**src/rtl/matrix_pkg.sv**
```systemverilog
// Shared types and helpers for the sequential matrix add/subtract block.
// Element (i,j) of a flat-packed matrix has flat index k = i*DIM + j.
package matrix_pkg;

  localparam logic OP_ADD = 1'b0;
  localparam logic OP_SUB = 1'b1;

  typedef enum logic [1:0] {
    IDLE = 2'd0,
    RUN  = 2'd1,
    DONE = 2'd2
  } state_t;

  function automatic int ceil_div(input int num, input int den);
    return (num + den - 32'sd1) / den;
  endfunction

  // Bit offset of the element with flat index k.
  function automatic int elem_offset(input int k, input int data_w);
    return k * data_w;
  endfunction

endpackage

```
**src/rtl/element_addsub.sv**
```systemverilog
// One combinational lane: signed A+B / A-B with overflow detect.
// Define MATRIX_SAT_EN to clamp overflowing results instead of wrapping.
module element_addsub
  import matrix_pkg::*;
#(
  parameter int DATA_W = 8
) (
  input  logic signed [DATA_W-1:0] a,
  input  logic signed [DATA_W-1:0] b,
  input  logic                     op,
  output logic        [DATA_W-1:0] res,
  output logic                     ovf
);

  logic signed [DATA_W:0] a_x_s;
  logic signed [DATA_W:0] b_x_s;
  logic signed [DATA_W:0] sum_s;

  assign a_x_s = {a[DATA_W-1], a};
  assign b_x_s = {b[DATA_W-1], b};

  // Widened arithmetic so the true result is always representable.
  always_comb begin
    sum_s = {(DATA_W+1){1'b0}};
    if (op == OP_SUB) begin
      sum_s = a_x_s - b_x_s;
    end else begin
      sum_s = a_x_s + b_x_s;
    end
  end

  assign ovf = sum_s[DATA_W] ^ sum_s[DATA_W-1];

`ifdef MATRIX_SAT_EN
  // Clamp toward the sign of the true result.
  always_comb begin
    res = sum_s[DATA_W-1:0];
    if (ovf) begin
      if (sum_s[DATA_W]) begin
        res = {1'b1, {(DATA_W-1){1'b0}}};
      end else begin
        res = {1'b0, {(DATA_W-1){1'b1}}};
      end
    end else begin
      res = sum_s[DATA_W-1:0];
    end
  end
`else
  assign res = sum_s[DATA_W-1:0];
`endif

endmodule

```
**src/rtl/matrix_addsub_seq.sv**
```systemverilog
// Sequential element-wise matrix add/subtract, LANES elements per clock,
// start/busy/done handshake, sticky overflow. Saturation via MATRIX_SAT_EN.
module matrix_addsub_seq
  import matrix_pkg::*;
#(
  parameter int DATA_W = 8,
  parameter int DIM    = 5,
  parameter int LANES  = 1
) (
  input  logic                      clk,
  input  logic                      rst,
  input  logic                      start,
  input  logic                      op,
  input  logic [DIM*DIM*DATA_W-1:0] matrix_A,
  input  logic [DIM*DIM*DATA_W-1:0] matrix_B,
  output logic                      busy,
  output logic                      done,
  output logic [DIM*DIM*DATA_W-1:0] result_out,
  output logic                      overflow
);

  localparam int NELEM = DIM * DIM;
  localparam int NGRP  = ceil_div(NELEM, LANES);
  localparam int MAT_W = NELEM * DATA_W;
  localparam int IDX_W = $clog2(NELEM + LANES) + 1;

  localparam logic [IDX_W-1:0] NELEM_L = IDX_W'(NELEM);
  localparam logic [IDX_W-1:0] LAST_L  = IDX_W'((NGRP - 1) * LANES);
  localparam logic [IDX_W-1:0] STEP_L  = IDX_W'(LANES);

  state_t             state_r;
  logic [MAT_W-1:0]   a_r;
  logic [MAT_W-1:0]   b_r;
  logic [MAT_W-1:0]   result_r;
  logic               op_r;
  logic [IDX_W-1:0]   idx_r;
  logic               ovf_r;
  logic               busy_r;
  logic               done_r;

  logic [IDX_W-1:0]   lane_idx_s [LANES];
  logic [DATA_W-1:0]  lane_res_s [LANES];
  logic [LANES-1:0]   lane_ok_s;
  logic [LANES-1:0]   lane_ovf_s;
  logic               any_ovf_s;

  for (genvar l = 0; l < LANES; l++) begin : g_lane
    logic [IDX_W-1:0] sel_s;

    assign lane_idx_s[l] = idx_r + IDX_W'(l);
    assign lane_ok_s[l]  = lane_idx_s[l] < NELEM_L;
    // Masked lanes read element 0 so the select never leaves the operand.
    assign sel_s         = lane_ok_s[l] ? lane_idx_s[l] : {IDX_W{1'b0}};

    element_addsub #(.DATA_W(DATA_W)) u_elem (
      .a   (a_r[elem_offset(int'(sel_s), DATA_W) +: DATA_W]),
      .b   (b_r[elem_offset(int'(sel_s), DATA_W) +: DATA_W]),
      .op  (op_r),
      .res (lane_res_s[l]),
      .ovf (lane_ovf_s[l])
    );
  end

  assign any_ovf_s = |(lane_ok_s & lane_ovf_s);

  // Control FSM with operand latch, result write-back and registered outputs.
  always_ff @(posedge clk) begin
    if (rst) begin
      state_r  <= IDLE;
      a_r      <= {MAT_W{1'b0}};
      b_r      <= {MAT_W{1'b0}};
      op_r     <= 1'b0;
      idx_r    <= {IDX_W{1'b0}};
      result_r <= {MAT_W{1'b0}};
      ovf_r    <= 1'b0;
      busy_r   <= 1'b0;
      done_r   <= 1'b0;
    end else begin
      case (state_r)
        IDLE: begin
          done_r <= 1'b0;
          if (start) begin
            a_r      <= matrix_A;
            b_r      <= matrix_B;
            op_r     <= op;
            idx_r    <= {IDX_W{1'b0}};
            result_r <= {MAT_W{1'b0}};
            ovf_r    <= 1'b0;
            busy_r   <= 1'b1;
            state_r  <= RUN;
          end else begin
            busy_r <= 1'b0;
          end
        end
        RUN: begin
          for (int l = 0; l < LANES; l++) begin
            if (lane_ok_s[l]) begin
              result_r[elem_offset(int'(lane_idx_s[l]), DATA_W) +: DATA_W] <= lane_res_s[l];
            end
          end
          ovf_r <= ovf_r | any_ovf_s;
          idx_r <= idx_r + STEP_L;
          if (idx_r == LAST_L) begin
            done_r  <= 1'b1;
            state_r <= DONE;
          end else begin
            done_r <= 1'b0;
          end
        end
        DONE: begin
          done_r  <= 1'b0;
          busy_r  <= 1'b0;
          state_r <= IDLE;
        end
        default: begin
          done_r  <= 1'b0;
          busy_r  <= 1'b0;
          state_r <= IDLE;
        end
      endcase
    end
  end

  assign busy       = busy_r;
  assign done       = done_r;
  assign result_out = result_r;
  assign overflow   = ovf_r;

endmodule

```
**config.mk**
```make
export PLATFORM = asap7
export DESIGN_NAME = matrix_addsub_seq
export DESIGN_NICKNAME = d
export VERILOG_FILES = /design/src/rtl/matrix_pkg.sv /design/src/rtl/element_addsub.sv /design/src/rtl/matrix_addsub_seq.sv
export SDC_FILE = /design/constraint.sdc
export NUM_CORES = 2
export LEC_CHECK = 0
export BUFFER_PORTS_ARGS = -buffer_cell BUFx2_ASAP7_75t_R
export CAP_MARGIN = 10
export CORE_MARGIN = 1.5
export CORE_UTILIZATION = 50
export CORNER = TC
export CTS_CLUSTER_SIZE = 40
export DETAILED_ROUTE_END_ITERATION = 6
export PLACE_DENSITY = 0.8
export REMOVE_ABC_BUFFERS = 1
export SYNTH_ARGS = -nofsm -noshare
export SYNTH_HDL_FRONTEND = slang
export SYNTH_HIERARCHICAL = 1
export SYNTH_MINIMUM_KEEP_SIZE = 0
export SYNTH_SLANG_ARGS = --single-unit
```
**constraint.sdc**
```tcl
# times in ps, capacitances in fF
create_clock -name clk -period 1065 [get_ports clk]
set_clock_uncertainty 20 [all_clocks]
set_input_delay 106.5 -clock clk [delete_from_list [all_inputs] [get_ports clk]]
set_output_delay 106.5 -clock clk [all_outputs]
set_load 1 [all_outputs]
```
**asap7_excerpts/config.mk**
```make
# Some lines of asap7/config.mk
# A value set with ?= is a default, which the design's own settings replace.
export DONT_USE_CELLS          = *x1p*_ASAP7* *xp*_ASAP7*
export DONT_USE_CELLS          += SDF* ICG*
export PLACE_DENSITY ?= 0.60
export MIN_ROUTING_LAYER       ?= M2
export MIN_CLK_ROUTING_LAYER   ?= M4
export MAX_ROUTING_LAYER       ?= M7
```
**asap7_excerpts/tech.lef**
```lef
# Some lines of asap7/lef/asap7_tech_1x_201209.lef
LAYER M2
  TYPE ROUTING ;
  DIRECTION HORIZONTAL ;
  WIDTH 0.018 ;
  PITCH 0.045 0.036 ;
END M2
LAYER M3
  TYPE ROUTING ;
  DIRECTION VERTICAL ;
  PITCH 0.036 ;
  WIDTH 0.018 ;
END M3
LAYER M4
  TYPE ROUTING ;
  DIRECTION HORIZONTAL ;
  PITCH 0.048 ;
  WIDTH 0.024 ;
END M4
LAYER M5
  TYPE ROUTING ;
  DIRECTION VERTICAL ;
  PITCH 0.048 ;
  WIDTH 0.024 ;
END M5
LAYER M6
  TYPE ROUTING ;
  DIRECTION HORIZONTAL ;
  PITCH 0.064 ;
  WIDTH 0.032 ;
END M6
LAYER M7
  TYPE ROUTING ;
  DIRECTION VERTICAL ;
  PITCH 0.064 ;
  WIDTH 0.032 ;
  TYPE ROUTING ;
  DIRECTION VERTICAL ;
END M7
# Some lines of asap7/lef/asap7sc7p5t_28_R_1x_220121a.lef
SITE asap7sc7p5t
  CLASS CORE ;
  SIZE 0.054 BY 0.270 ;
END asap7sc7p5t
```
**asap7_excerpts/setRC.tcl**
```tcl
# Some lines of asap7/setRC.tcl
# Resistance in kohm and capacitance in fF, per um of wire. Final timing uses extracted values instead.
set_layer_rc -layer M2 -resistance 4.62311E-02 -capacitance 1.84542E-01
set_layer_rc -layer M3 -resistance 3.63251E-02 -capacitance 1.53955E-01
set_layer_rc -layer M4 -resistance 2.03083E-02 -capacitance 1.89434E-01
set_layer_rc -layer M5 -resistance 1.93005E-02 -capacitance 1.71593E-01
set_layer_rc -layer M6 -resistance 1.18619E-02 -capacitance 1.76146E-01
set_layer_rc -layer M7 -resistance 1.25311E-02 -capacitance 1.47030E-01
set_wire_rc -signal -resistance 3.23151E-02 -capacitance 1.73323E-01
set_wire_rc -clock -resistance 5.13971E-02 -capacitance 1.44549E-01
```
**asap7_excerpts/cells.lib**
```liberty
/* Parts of the Liberty data used for synthesis and timing (excerpt, values as in the source). It
   holds, for a selection of cell families, the type with the most instances after synthesis. Some
   cells of the worst setup path after synthesis are included. Delay tables are given for some arcs
   of that path, cut to the rows and columns near its slews and loads. Of an arc's conditions, only
   those that set its delay on the path are kept. The other tables are samples, cut to their first
   index points. All files have the units and conditions of the first. Other cells, attributes and
   tables are omitted. */
/* asap7/lib/NLDM/asap7sc7p5t_AO_RVT_TT_nldm_211120.lib.gz */
library (asap7sc7p5t_AO_RVT_TT_nldm_211120) {
  delay_model : table_lookup;
  capacitive_load_unit (1,ff);
  leakage_power_unit : "1pW";
  time_unit : "1ps";
  voltage_unit : "1V";
  nom_temperature : 25;
  nom_voltage : 0.7;
  operating_conditions (PVT_0P7V_25C) {
    process : 1;
    temperature : 25;
    voltage : 0.7;
  }
  lu_table_template (delay_template_7x7_x1) {
    variable_1 : input_net_transition;
    variable_2 : total_output_net_capacitance;
  }
  cell (AOI211x1_ASAP7_75t_R) {
    area : 0.17496;
    pin (Y) {
      direction : output;
      function : "(!A1 * !B * !C) + (!A2 * !B * !C)";
      max_capacitance : 46.08;
      timing () {
        related_pin : "B";
        timing_sense : negative_unate;
        timing_type : combinational;
        when : "(!A1 * A2 * !C)";
        cell_fall (delay_template_7x7_x1) {
          index_1 ("10, 20, 40");
          index_2 ("0.72, 1.44");
          values ( \
            "9.94839, 12.3848", \
            "13.0573, 15.8496", \
            "17.505, 21.3009" \
          );
        }
      }
    }
    pin (A1) {
      direction : input;
      capacitance : 0.821352;
      rise_capacitance : 0.813361;
      fall_capacitance : 0.821352;
    }
    pin (A2) {
      direction : input;
      capacitance : 0.905058;
      rise_capacitance : 0.889274;
      fall_capacitance : 0.905058;
    }
    pin (B) {
      direction : input;
      capacitance : 0.880672;
      rise_capacitance : 0.866963;
      fall_capacitance : 0.880672;
    }
    pin (C) {
      direction : input;
      capacitance : 0.96419;
      rise_capacitance : 0.96419;
      fall_capacitance : 0.96351;
    }
  }
}
/* asap7/lib/NLDM/asap7sc7p5t_INVBUF_RVT_TT_nldm_220122.lib.gz */
library (asap7sc7p5t_INVBUF_RVT_TT_nldm_211120) {
  cell (BUFx2_ASAP7_75t_R) {
    area : 0.0729;
    leakage_power () {
      value : 136.426;
    }
    pin (Y) {
      direction : output;
      function : "A";
      max_capacitance : 92.16;
    }
    pin (A) {
      direction : input;
      capacitance : 0.534279;
      rise_capacitance : 0.534279;
      fall_capacitance : 0.53423;
    }
  }
  cell (INVx1_ASAP7_75t_R) {
    area : 0.04374;
    leakage_power () {
      value : 51.1588;
    }
    pin (Y) {
      direction : output;
      function : "!A";
      max_capacitance : 46.08;
    }
    pin (A) {
      direction : input;
      capacitance : 0.619928;
      rise_capacitance : 0.619928;
      fall_capacitance : 0.619647;
    }
  }
}
/* asap7/lib/NLDM/asap7sc7p5t_OA_RVT_TT_nldm_211120.lib.gz */
library (asap7sc7p5t_OA_RVT_TT_nldm_211120) {
  cell (OA211x2_ASAP7_75t_R) {
    area : 0.11664;
    leakage_power () {
      value : 158.446;
    }
    pin (Y) {
      direction : output;
      function : "(A1 * B * C) + (A2 * B * C)";
      max_capacitance : 92.16;
    }
    pin (A1) {
      direction : input;
      capacitance : 0.488092;
      rise_capacitance : 0.483123;
      fall_capacitance : 0.488092;
    }
    pin (A2) {
      direction : input;
      capacitance : 0.516908;
      rise_capacitance : 0.516651;
      fall_capacitance : 0.516908;
    }
    pin (B) {
      direction : input;
      capacitance : 0.393812;
      rise_capacitance : 0.393812;
      fall_capacitance : 0.387549;
    }
    pin (C) {
      direction : input;
      capacitance : 0.404454;
      rise_capacitance : 0.404454;
      fall_capacitance : 0.395856;
    }
  }
}
/* asap7/lib/NLDM/asap7sc7p5t_SEQ_RVT_TT_nldm_220123.lib */
library (asap7sc7p5t_SEQ_RVT_TT_nldm_220123) {
  lu_table_template (delay_template_7x7) {
    variable_1 : input_net_transition;
    variable_2 : total_output_net_capacitance;
  }
  power_lut_template (passive_power_template_7x1) {
    variable_1 : input_transition_time;
  }
  cell (DFFHQNx1_ASAP7_75t_R) {
    area : 0.2916;
    leakage_power () {
      value : 229.737;
    }
    pin (QN) {
      direction : output;
      function : "IQN";
      max_capacitance : 46.08;
      timing () {
        related_pin : "CLK";
        timing_sense : non_unate;
        timing_type : rising_edge;
        cell_rise (delay_template_7x7) {
          index_1 ("5, 10");
          index_2 ("0.72, 1.44, 2.88");
          values ( \
            "46.8856, 51.7585, 59.6949", \
            "48.6113, 53.4897, 61.4278" \
          );
        }
      }
    }
    pin (CLK) {
      direction : input;
      capacitance : 0.474736;
      rise_capacitance : 0.474467;
      fall_capacitance : 0.474736;
      internal_power () {
        when : "(!D * !QN)";
        fall_power (passive_power_template_7x1) {
          index_1 ("5, 10, 20");
          values ( \
            "0.573837, 0.570405, 0.564506" \
          );
        }
      }
    }
    pin (D) {
      direction : input;
      capacitance : 0.558822;
      rise_capacitance : 0.558822;
      fall_capacitance : 0.555706;
    }
    ff (IQN,IQNN) {
      clocked_on : "CLK";
      next_state : "!D";
    }
  }
}
/* asap7/lib/NLDM/asap7sc7p5t_SIMPLE_RVT_TT_nldm_211120.lib.gz */
library (asap7sc7p5t_SIMPLE_RVT_TT_nldm_211120) {
  lu_table_template (delay_template_7x7_x1) {
    variable_1 : input_net_transition;
    variable_2 : total_output_net_capacitance;
  }
  cell (AND4x1_ASAP7_75t_R) {
    area : 0.10206;
    pin (Y) {
      direction : output;
      function : "(A * B * C * D)";
      max_capacitance : 46.08;
      timing () {
        related_pin : "D";
        timing_sense : positive_unate;
        timing_type : combinational;
        cell_rise (delay_template_7x7_x1) {
          index_1 ("20, 40");
          index_2 ("0.72, 1.44");
          values ( \
            "32.0554, 36.2086", \
            "34.6562, 38.8643" \
          );
        }
      }
    }
    pin (A) {
      direction : input;
      capacitance : 0.59462;
      rise_capacitance : 0.593463;
      fall_capacitance : 0.59462;
    }
    pin (B) {
      direction : input;
      capacitance : 0.552521;
      rise_capacitance : 0.552521;
      fall_capacitance : 0.541169;
    }
    pin (C) {
      direction : input;
      capacitance : 0.549304;
      rise_capacitance : 0.549304;
      fall_capacitance : 0.53609;
    }
    pin (D) {
      direction : input;
      capacitance : 0.567779;
      rise_capacitance : 0.567779;
      fall_capacitance : 0.554802;
    }
  }
  cell (NAND2x1_ASAP7_75t_R) {
    area : 0.08748;
    leakage_power () {
      value : 91.2355;
    }
    pin (Y) {
      direction : output;
      function : "(!A) + (!B)";
      max_capacitance : 46.08;
    }
    pin (A) {
      direction : input;
      capacitance : 0.990183;
      rise_capacitance : 0.990183;
      fall_capacitance : 0.953971;
    }
    pin (B) {
      direction : input;
      capacitance : 0.990331;
      rise_capacitance : 0.988843;
      fall_capacitance : 0.990331;
    }
  }
  cell (OR3x1_ASAP7_75t_R) {
    area : 0.08748;
    pin (Y) {
      direction : output;
      function : "(A) + (B) + (C)";
      max_capacitance : 46.08;
      timing () {
        related_pin : "A";
        timing_sense : positive_unate;
        timing_type : combinational;
        cell_fall (delay_template_7x7_x1) {
          index_1 ("5, 10, 20, 40");
          index_2 ("2.88, 5.76, 11.52");
          values ( \
            "35.2803, 45.5561, 64.7056", \
            "36.3023, 46.604, 65.7187", \
            "39.1567, 49.4658, 68.614", \
            "44.7739, 55.0552, 74.2353" \
          );
        }
      }
    }
    pin (A) {
      direction : input;
      capacitance : 0.591509;
      rise_capacitance : 0.591509;
      fall_capacitance : 0.589412;
    }
    pin (B) {
      direction : input;
      capacitance : 0.553062;
      rise_capacitance : 0.541743;
      fall_capacitance : 0.553062;
    }
    pin (C) {
      direction : input;
      capacitance : 0.553348;
      rise_capacitance : 0.540973;
      fall_capacitance : 0.553348;
    }
  }
}
```
# == Yosys cells after proc, flatten, opt, wreduce, memory -nomap -nowiden ==
# Cells that the tools add are included.
# word_totals
ff_bits,612
wordCells,50
# op_classes
n_addsub,4
n_lt_le_gt_ge,1
eq_ne,5
n_shift,4
muxes,16
n_bitwise,4
reduce_logical,7
# ops
operator,n
$mux 200,2
$pmux 200 s2,1
$shiftx 200x10->8,2
$bwmux 200,1
$shift 8x33->200 const A,1
$shiftx 8x33->200,1
$neg 9->33,1
$mux 6,2
$pmux 6 s2,1
$add 8x8->9,1
$mux 9,1
$sub 8x8->9,1
$add 6x1->6 const B,1
$eq 6x5->1 const B,1
$lt 6x5->1 const B,1
$ne 2x2->1 const B,3
$reduce_and 2->1,3
$mux 2,2
$pmux 1 s2,2
$pmux 2 s2,1
$mux 1,3
$reduce_and 3->1,1
$eq 2x1->1 const B,1
$logic_not 2->1,1
6 further kinds,6

# == Logic depth before layout (Yosys ltp) ==
# depth
ltp_word,9
mapped_depth,26

# == By module ==
# The synthesis kept the hierarchy.
# modules_own_cells
module,n_inst,cells_each,area_per_inst_um2
matrix_addsub_seq,1,2986,406.097
element_addsub,1,74,8.938

# == Least setup slack after synthesis ==
# Ideal clock, no wire load.
# synth_timing
path_type,register -> register
startpoint,reg idx_r[4]
endpoint,reg result_r[191] (netlist: result_out[191])
t_arrival_ps,784.0
required_ps,1023.5
setup_slack_ps,239.4
path_stages_with_launch,26
n_path_buf,5
cell_sequence,DFFHQNx1 > BUFx6f > OR2x2 > BUFx4f > BUFx4f > BUFx3 > AND4x1 > AOI211x1 > OR3x1 > OA211x2 > OA33x2 > BUFx6f > AND2x2 > XNOR2x2 > FAx1 > FAx1 > OR5x2 > AO33x2 > MAJx2 > MAJx2 > MAJx2 > XNOR2x1 > INVx1 > OR3x1 > OR3x1 > OAI22x1
# synth_rtl
element,line_no,source
"start, declared",matrix_addsub_seq.sv:36,logic [IDX_W-1:0] idx_r;
"start signal, assigned",matrix_addsub_seq.sv:73,idx_r <= {IDX_W{1'b0}};
"start signal, assigned",matrix_addsub_seq.sv:86,idx_r <= {IDX_W{1'b0}};
"start signal, assigned",matrix_addsub_seq.sv:102,idx_r <= idx_r + STEP_L;
"end signal, assigned",matrix_addsub_seq.sv:74,result_r <= {MAT_W{1'b0}};
"end signal, assigned",matrix_addsub_seq.sv:87,result_r <= {MAT_W{1'b0}};
"end signal, assigned by index",matrix_addsub_seq.sv:98,"result_r[elem_offset(int'(lane_idx_s[l]), DATA_W) +: DATA_W] <= lane_res_s[l];"
"end, declared",matrix_addsub_seq.sv:34,logic [MAT_W-1:0] result_r;

# == The excerpt's cells in the synthesized netlist ==
# synth_cells_by_type
lib_cell,n,area_um2
DFFHQNx1,612,178.459
OA211x2,484,56.454
NAND2x1,450,39.366
BUFx2,279,20.339
INVx1,239,10.454
AND4x1,82,8.369
OR3x1,75,6.561
AOI211x1,27,4.724
types not in the excerpt (36),812,90.309
total,3060,415.034

# == Cell delays on the worst setup path before layout ==
# Ideal clock, no wire load.
# synth_path_start
path_type,register -> register
launch_clk_at_ps,0.0
# synth_path_arcs
lib_cell,arc,edge_in_out,input_slew_ps,fanout,load_cap_fF,cell_delay_ps,t_out_ps
DFFHQNx1,CLK->QN,rise->rise,0.0,1,1.20,48.4,48.4
BUFx6f,A->Y,rise->rise,22.5,9,5.96,22.9,71.3
OR2x2,B->Y,rise->rise,13.3,1,1.00,19.6,91.0
BUFx4f,A->Y,rise->rise,9.3,8,4.86,20.2,111.2
BUFx4f,A->Y,rise->rise,14.8,10,5.57,22.8,134.0
BUFx3,A->Y,rise->rise,16.4,10,5.68,25.7,159.7
AND4x1,D->Y,rise->rise,20.8,1,0.87,33.0,192.7
AOI211x1,B->Y,rise->fall,16.2,1,0.55,11.3,203.9
OR3x1,B->Y,fall->fall,25.8,1,0.39,30.6,234.5
OA211x2,B->Y,fall->fall,9.9,1,0.59,34.4,268.9
OA33x2,B3->Y,fall->fall,12.7,1,1.20,37.0,306.0
BUFx6f,A->Y,fall->fall,16.1,7,6.79,22.8,328.7
[2 not listed],n/a,n/a,n/a,n/a,n/a,n/a,n/a
FAx1,B->CON,fall->rise,14.1,2,2.11,34.5,411.9
FAx1,CI->CON,rise->fall,56.7,5,2.94,43.5,455.4
OR5x2,E->Y,fall->fall,56.1,1,0.46,60.5,515.9
AO33x2,B2->Y,fall->fall,16.1,1,0.96,40.9,556.8
MAJx2,C->Y,fall->fall,13.9,2,1.93,31.1,587.9
MAJx2,C->Y,fall->fall,14.1,1,0.96,28.7,616.6
MAJx2,C->Y,fall->fall,10.9,1,1.52,29.2,645.8
XNOR2x1,B->Y,fall->rise,12.8,3,2.67,20.1,665.9
INVx1,A->Y,rise->fall,32.7,2,1.18,14.7,680.6
OR3x1,A->Y,fall->fall,15.9,5,4.91,45.2,725.8
OR3x1,C->Y,fall->fall,39.0,2,2.20,41.5,767.3
OAI22x1,B2->Y,fall->rise,22.1,1,0.56,16.8,784.0
# synth_capture
t_arrival_ps,784.0
required_ps,1023.5
setup_slack_ps,239.4

==> flow_summary_export.csv <==
group,metric,value,unit
power,power_per_cell_area,3500,nW/um^2
status,violations_in_the_final_reports,"slew limit",
floorplan,die_y,31.8,microns
setup_path,worst-setup-path-type,"register to register",
setup_path,critical_path.max_stage_delay,91,ps
final_layout,layout.cells.most_common_list,"DFFHQNx1, BUFx2, OA211x2",
timing,hold_viol_final,0,
timing,fin_ws,38.2,ps
setup_path,worst_setup_path_end_kind,"register",
grt,global_route.usage.total,13.7,%
detailed_routing,drt_iter0_markers,1311,
timing,timing.final.crit_period,1027,ps
final_layout,final_instance_area,464,sq um
logic_synthesis,synth_ff_type,"DFFHQNx1",
cts,tritoncts_num_sinks,612,
detailed_routing,total_wirelength_of_the_detailed_routed_design,12200,microns
place,port_buffers,606,
detailed_routing,detailedRoute.firstPassIterationCount,5,
setup_path,cp_data_required_time,1116,ps
timing,worst_hold_slack,19.4,ps
grt,grt_pass1_wl,17200,microns
logic_synthesis,avgSynthCellArea,0.136,sq um
min_path,min_path_type,"input port to register",
floorplan,floorplan.initialDensity,50.4,%
place,worst_setup_slack_post_dpl,32.4,ps
cts,cts.path.max_buffers,3,
logic_synthesis,synthesis.yosys.warnings,33,
place,postPlaceCellArea,448,sq um
power,ir_drop,1780,uV
final_layout,layout_commonest_cell,"DFFHQNx1",
setup_path,cp_max_fo,43,
timing,worst_pin_slew,561,ps
detailed_routing,final_antenna_net_count,0,
logic_synthesis,synth-seq-area-share,43.0,%
grt,vias_in_the_first_global_route,28000,
logic_synthesis,syn-instance-count,3060,
power,fin_total_pwr,1.62,mW
final_layout,fillerInstances,4168,
setup_path,critPathTopFamily,"simple AND/OR/NAND/NOR gates",
detailed_routing,detailroute.via_count,32500,
detailed_routing,wl_per_cell,3.26,microns
logic_synthesis,synth-seq-cells,612,
logic_synthesis,synthesis.area,415,sq um
final_layout,multi_input_area,203,sq um
timing,report.final.setup_viol,0,
place,finalWeightedCongestion,0.603,
cts,holdBufCountCts,0,
floorplan,io_pins,607,
timing,highest_achievable_clock_rate,974,MHz
floorplan,rows,106,
setup_path,crit_top_cell,"MAJx2",
final_layout,synthToLayoutAreaGrowth,11.8,%
grt,grt_start_max_net_pins,239,
floorplan,die_area,1010,sq um
cts,clock_edge_transition_at_the_registers_on_the_reported_setup_and_hold_paths,21,ps
detailed_routing,post-route-drc-count,0,
timing,final_worst_path_cycle_share,96.4,%
grt,overflow,0,
cts,htree_levels,2,
status,outcome,"finished, violations left",
cts,clock_latency,98,ps
cts,cts.root.buffer_cell,"BUFx8",
setup_path,path_cells,"BUFx3 > AND3x2 > NAND2x1 > AO221x1 > AOI21x1 > OA33x2 > AND2x2 > XNOR2x2 > FAx1 > FAx1 > OR5x2 > AO33x2 > MAJx2 > MAJx2 > MAJx2 > XNOR2x1 > INVx1 > OR3x1 > OR3x1 > OAI22x1",
final_layout,nNetsFinal,3842,
place,post-dp-hpwl,8930,microns
setup_path,cp-start-kind,"register",
setup_path,critical_path_arrival,1078,ps
floorplan,die-width,31.8,microns
setup_path,critPathSlowestCell,"DFFHQNx3",
final_layout,antenna-diode-count,0,
logic_synthesis,synthArstFlopShare,0,%
logic_synthesis,synth_cell_type_count,44,
final_layout,seqCellArea,179,sq um
floorplan,floorplan.core_area,824,sq um
setup_path,worst-r2r-setup-slack,38,ps
power,leakage,407,nW
setup_path,cp.buffers_inverters,2,
timing,rsz_0062_raised_after_global_routing,"false",
final_layout,drive_above_1_share,41.1,%
run,maxCapViolations,0,
detailed_routing,vias_per_cell,8.73,
timing,timing_max_transition_violations_final,382,
timing,max_slew_margin,-75.4,%
cts,numCtsBuffers,35,
cts,cts_tree,"done",
-- worst reg2reg max path, stage delays in order, from the launching register on --
cell	delay, ps
DFFHQNx3	91
BUFx3	75
AND3x2	100
NAND2x1	56
AO221x1	51
AOI21x1	14
OA33x2	44
AND2x2	32
XNOR2x2	38
FAx1	36
FAx1	47
OR5x2	62
AO33x2	42
MAJx2	32
MAJx2	29
MAJx2	29
XNOR2x1	59
INVx1	30
OR3x1	53
OR3x1	44
OAI22x1	18
-- sequential cells by signal, indices dropped and copies added (netlist names) --
name,flops
state_r,2
b_r,200
a_r,200
result_out,200
overflow,1
op_r,1
idx_r,6
busy,1
done,1
-- cell type report --
cell class	count	share of cell area, %
inverters	239	2.27
repair buffers	646	10.7
clock inverters	13	0.305
well taps	266	1.67
multi-input cells	1902	43.7
flip-flops and latches	612	38.5
clock buffers	49	2.86
-- layer usage --
metal | up-vias | track usage (%) | routed length [microns]
M7 | - | 0 | 0
M6 | 0 | 0 | 1
M5 | 6 | 4.19 | 652
M4 | 474 | 4.89 | 1760
M3 | 2894 | 26.8 | 5670
M2 | 17500 | 31.1 | 4080
M1 | 11700 | - | -
-- report_power, final --
group	internal (mW)	leakage [nW]	total [mW]	switching, mW
logic	0.154	248	0.340	0.185
clock network	0.268	22.0	0.518	0.250
registers	0.733	137	0.766	0.0328
-- worst paths after layout --
| kind | cells after the start | start | to |
|---|---|---|---|
| hold reg to reg | 1 | result_out[186]$_SDFFE_PP0P_ | result_out[186]$_SDFFE_PP0P_ |
| hold / removal | 2 | matrix_B[30] | b_r[30]$_SDFFE_PP0P_ |
| setup reg to reg | 20 | idx_r[5]$_SDFFE_PP0P_ | result_out[191]$_SDFFE_PP0P_ |
| setup / recovery | 20 | idx_r[5]$_SDFFE_PP0P_ | result_out[191]$_SDFFE_PP0P_ |
-- repair_timing --
action | CTS | global route
setup buffers | 0 | 0
setup endpoints to repair | 0 | 2
resized for setup | 0 | 1
hold endpoints to repair | 0 | 0
-- cell usage after synthesis, types with 16 or more instances --
cell type  count  share of area, %
AO32x1        71               2.0
AOI221x1      24               1.2
AND2x2       114               2.4
BUFx2        279               4.9
OAI22x1       62               2.2
AO221x1       66               2.3
INVx1        239               2.5
AO21x1       128               2.7
OAI21x1       18              0.51
AOI21x1       16              0.45
OR2x2         17              0.36
DFFHQNx1     612                43
AOI211x1      27               1.1
AND3x1        78               1.6
OA21x2        56               1.4
AND4x1        82               2.0
NAND2x1      450               9.5
OA211x2      484                14
OR3x1         75               1.6
NOR2x1        57               1.2
BUFx3         17              0.36
-- stage by stage --
stage | instances | setup TNS [ps] | util, %
after floorplan | 2753 | -914927 | -
after global placement | 3663 | 0 | 54.4
after detailed placement | 3663 | 0 | 54.4
after CTS | 3725 | 0 | 56.2
after global routing | 3727 | 0 | 56.3
final | 3727 | 0 | 56.3
-- cell families (layout without fill, tap and decap cells) --
| logic type | count (synthesis) | count (layout) | share of synthesized area [%] |
|---|---|---|---|
| compound gates | 979 | 979 | 28.4 |
| simple gates | 899 | 899 | 19.5 |
| flops | 612 | 612 | 43.0 |
| buf+inv | 546 | 947 | 8.14 |
| xor+xnor | 19 | 19 | 0.755 |
| fa+ha+maj | 5 | 5 | 0.193 |
No activity file was read; power rests on OpenSTA's default activity.
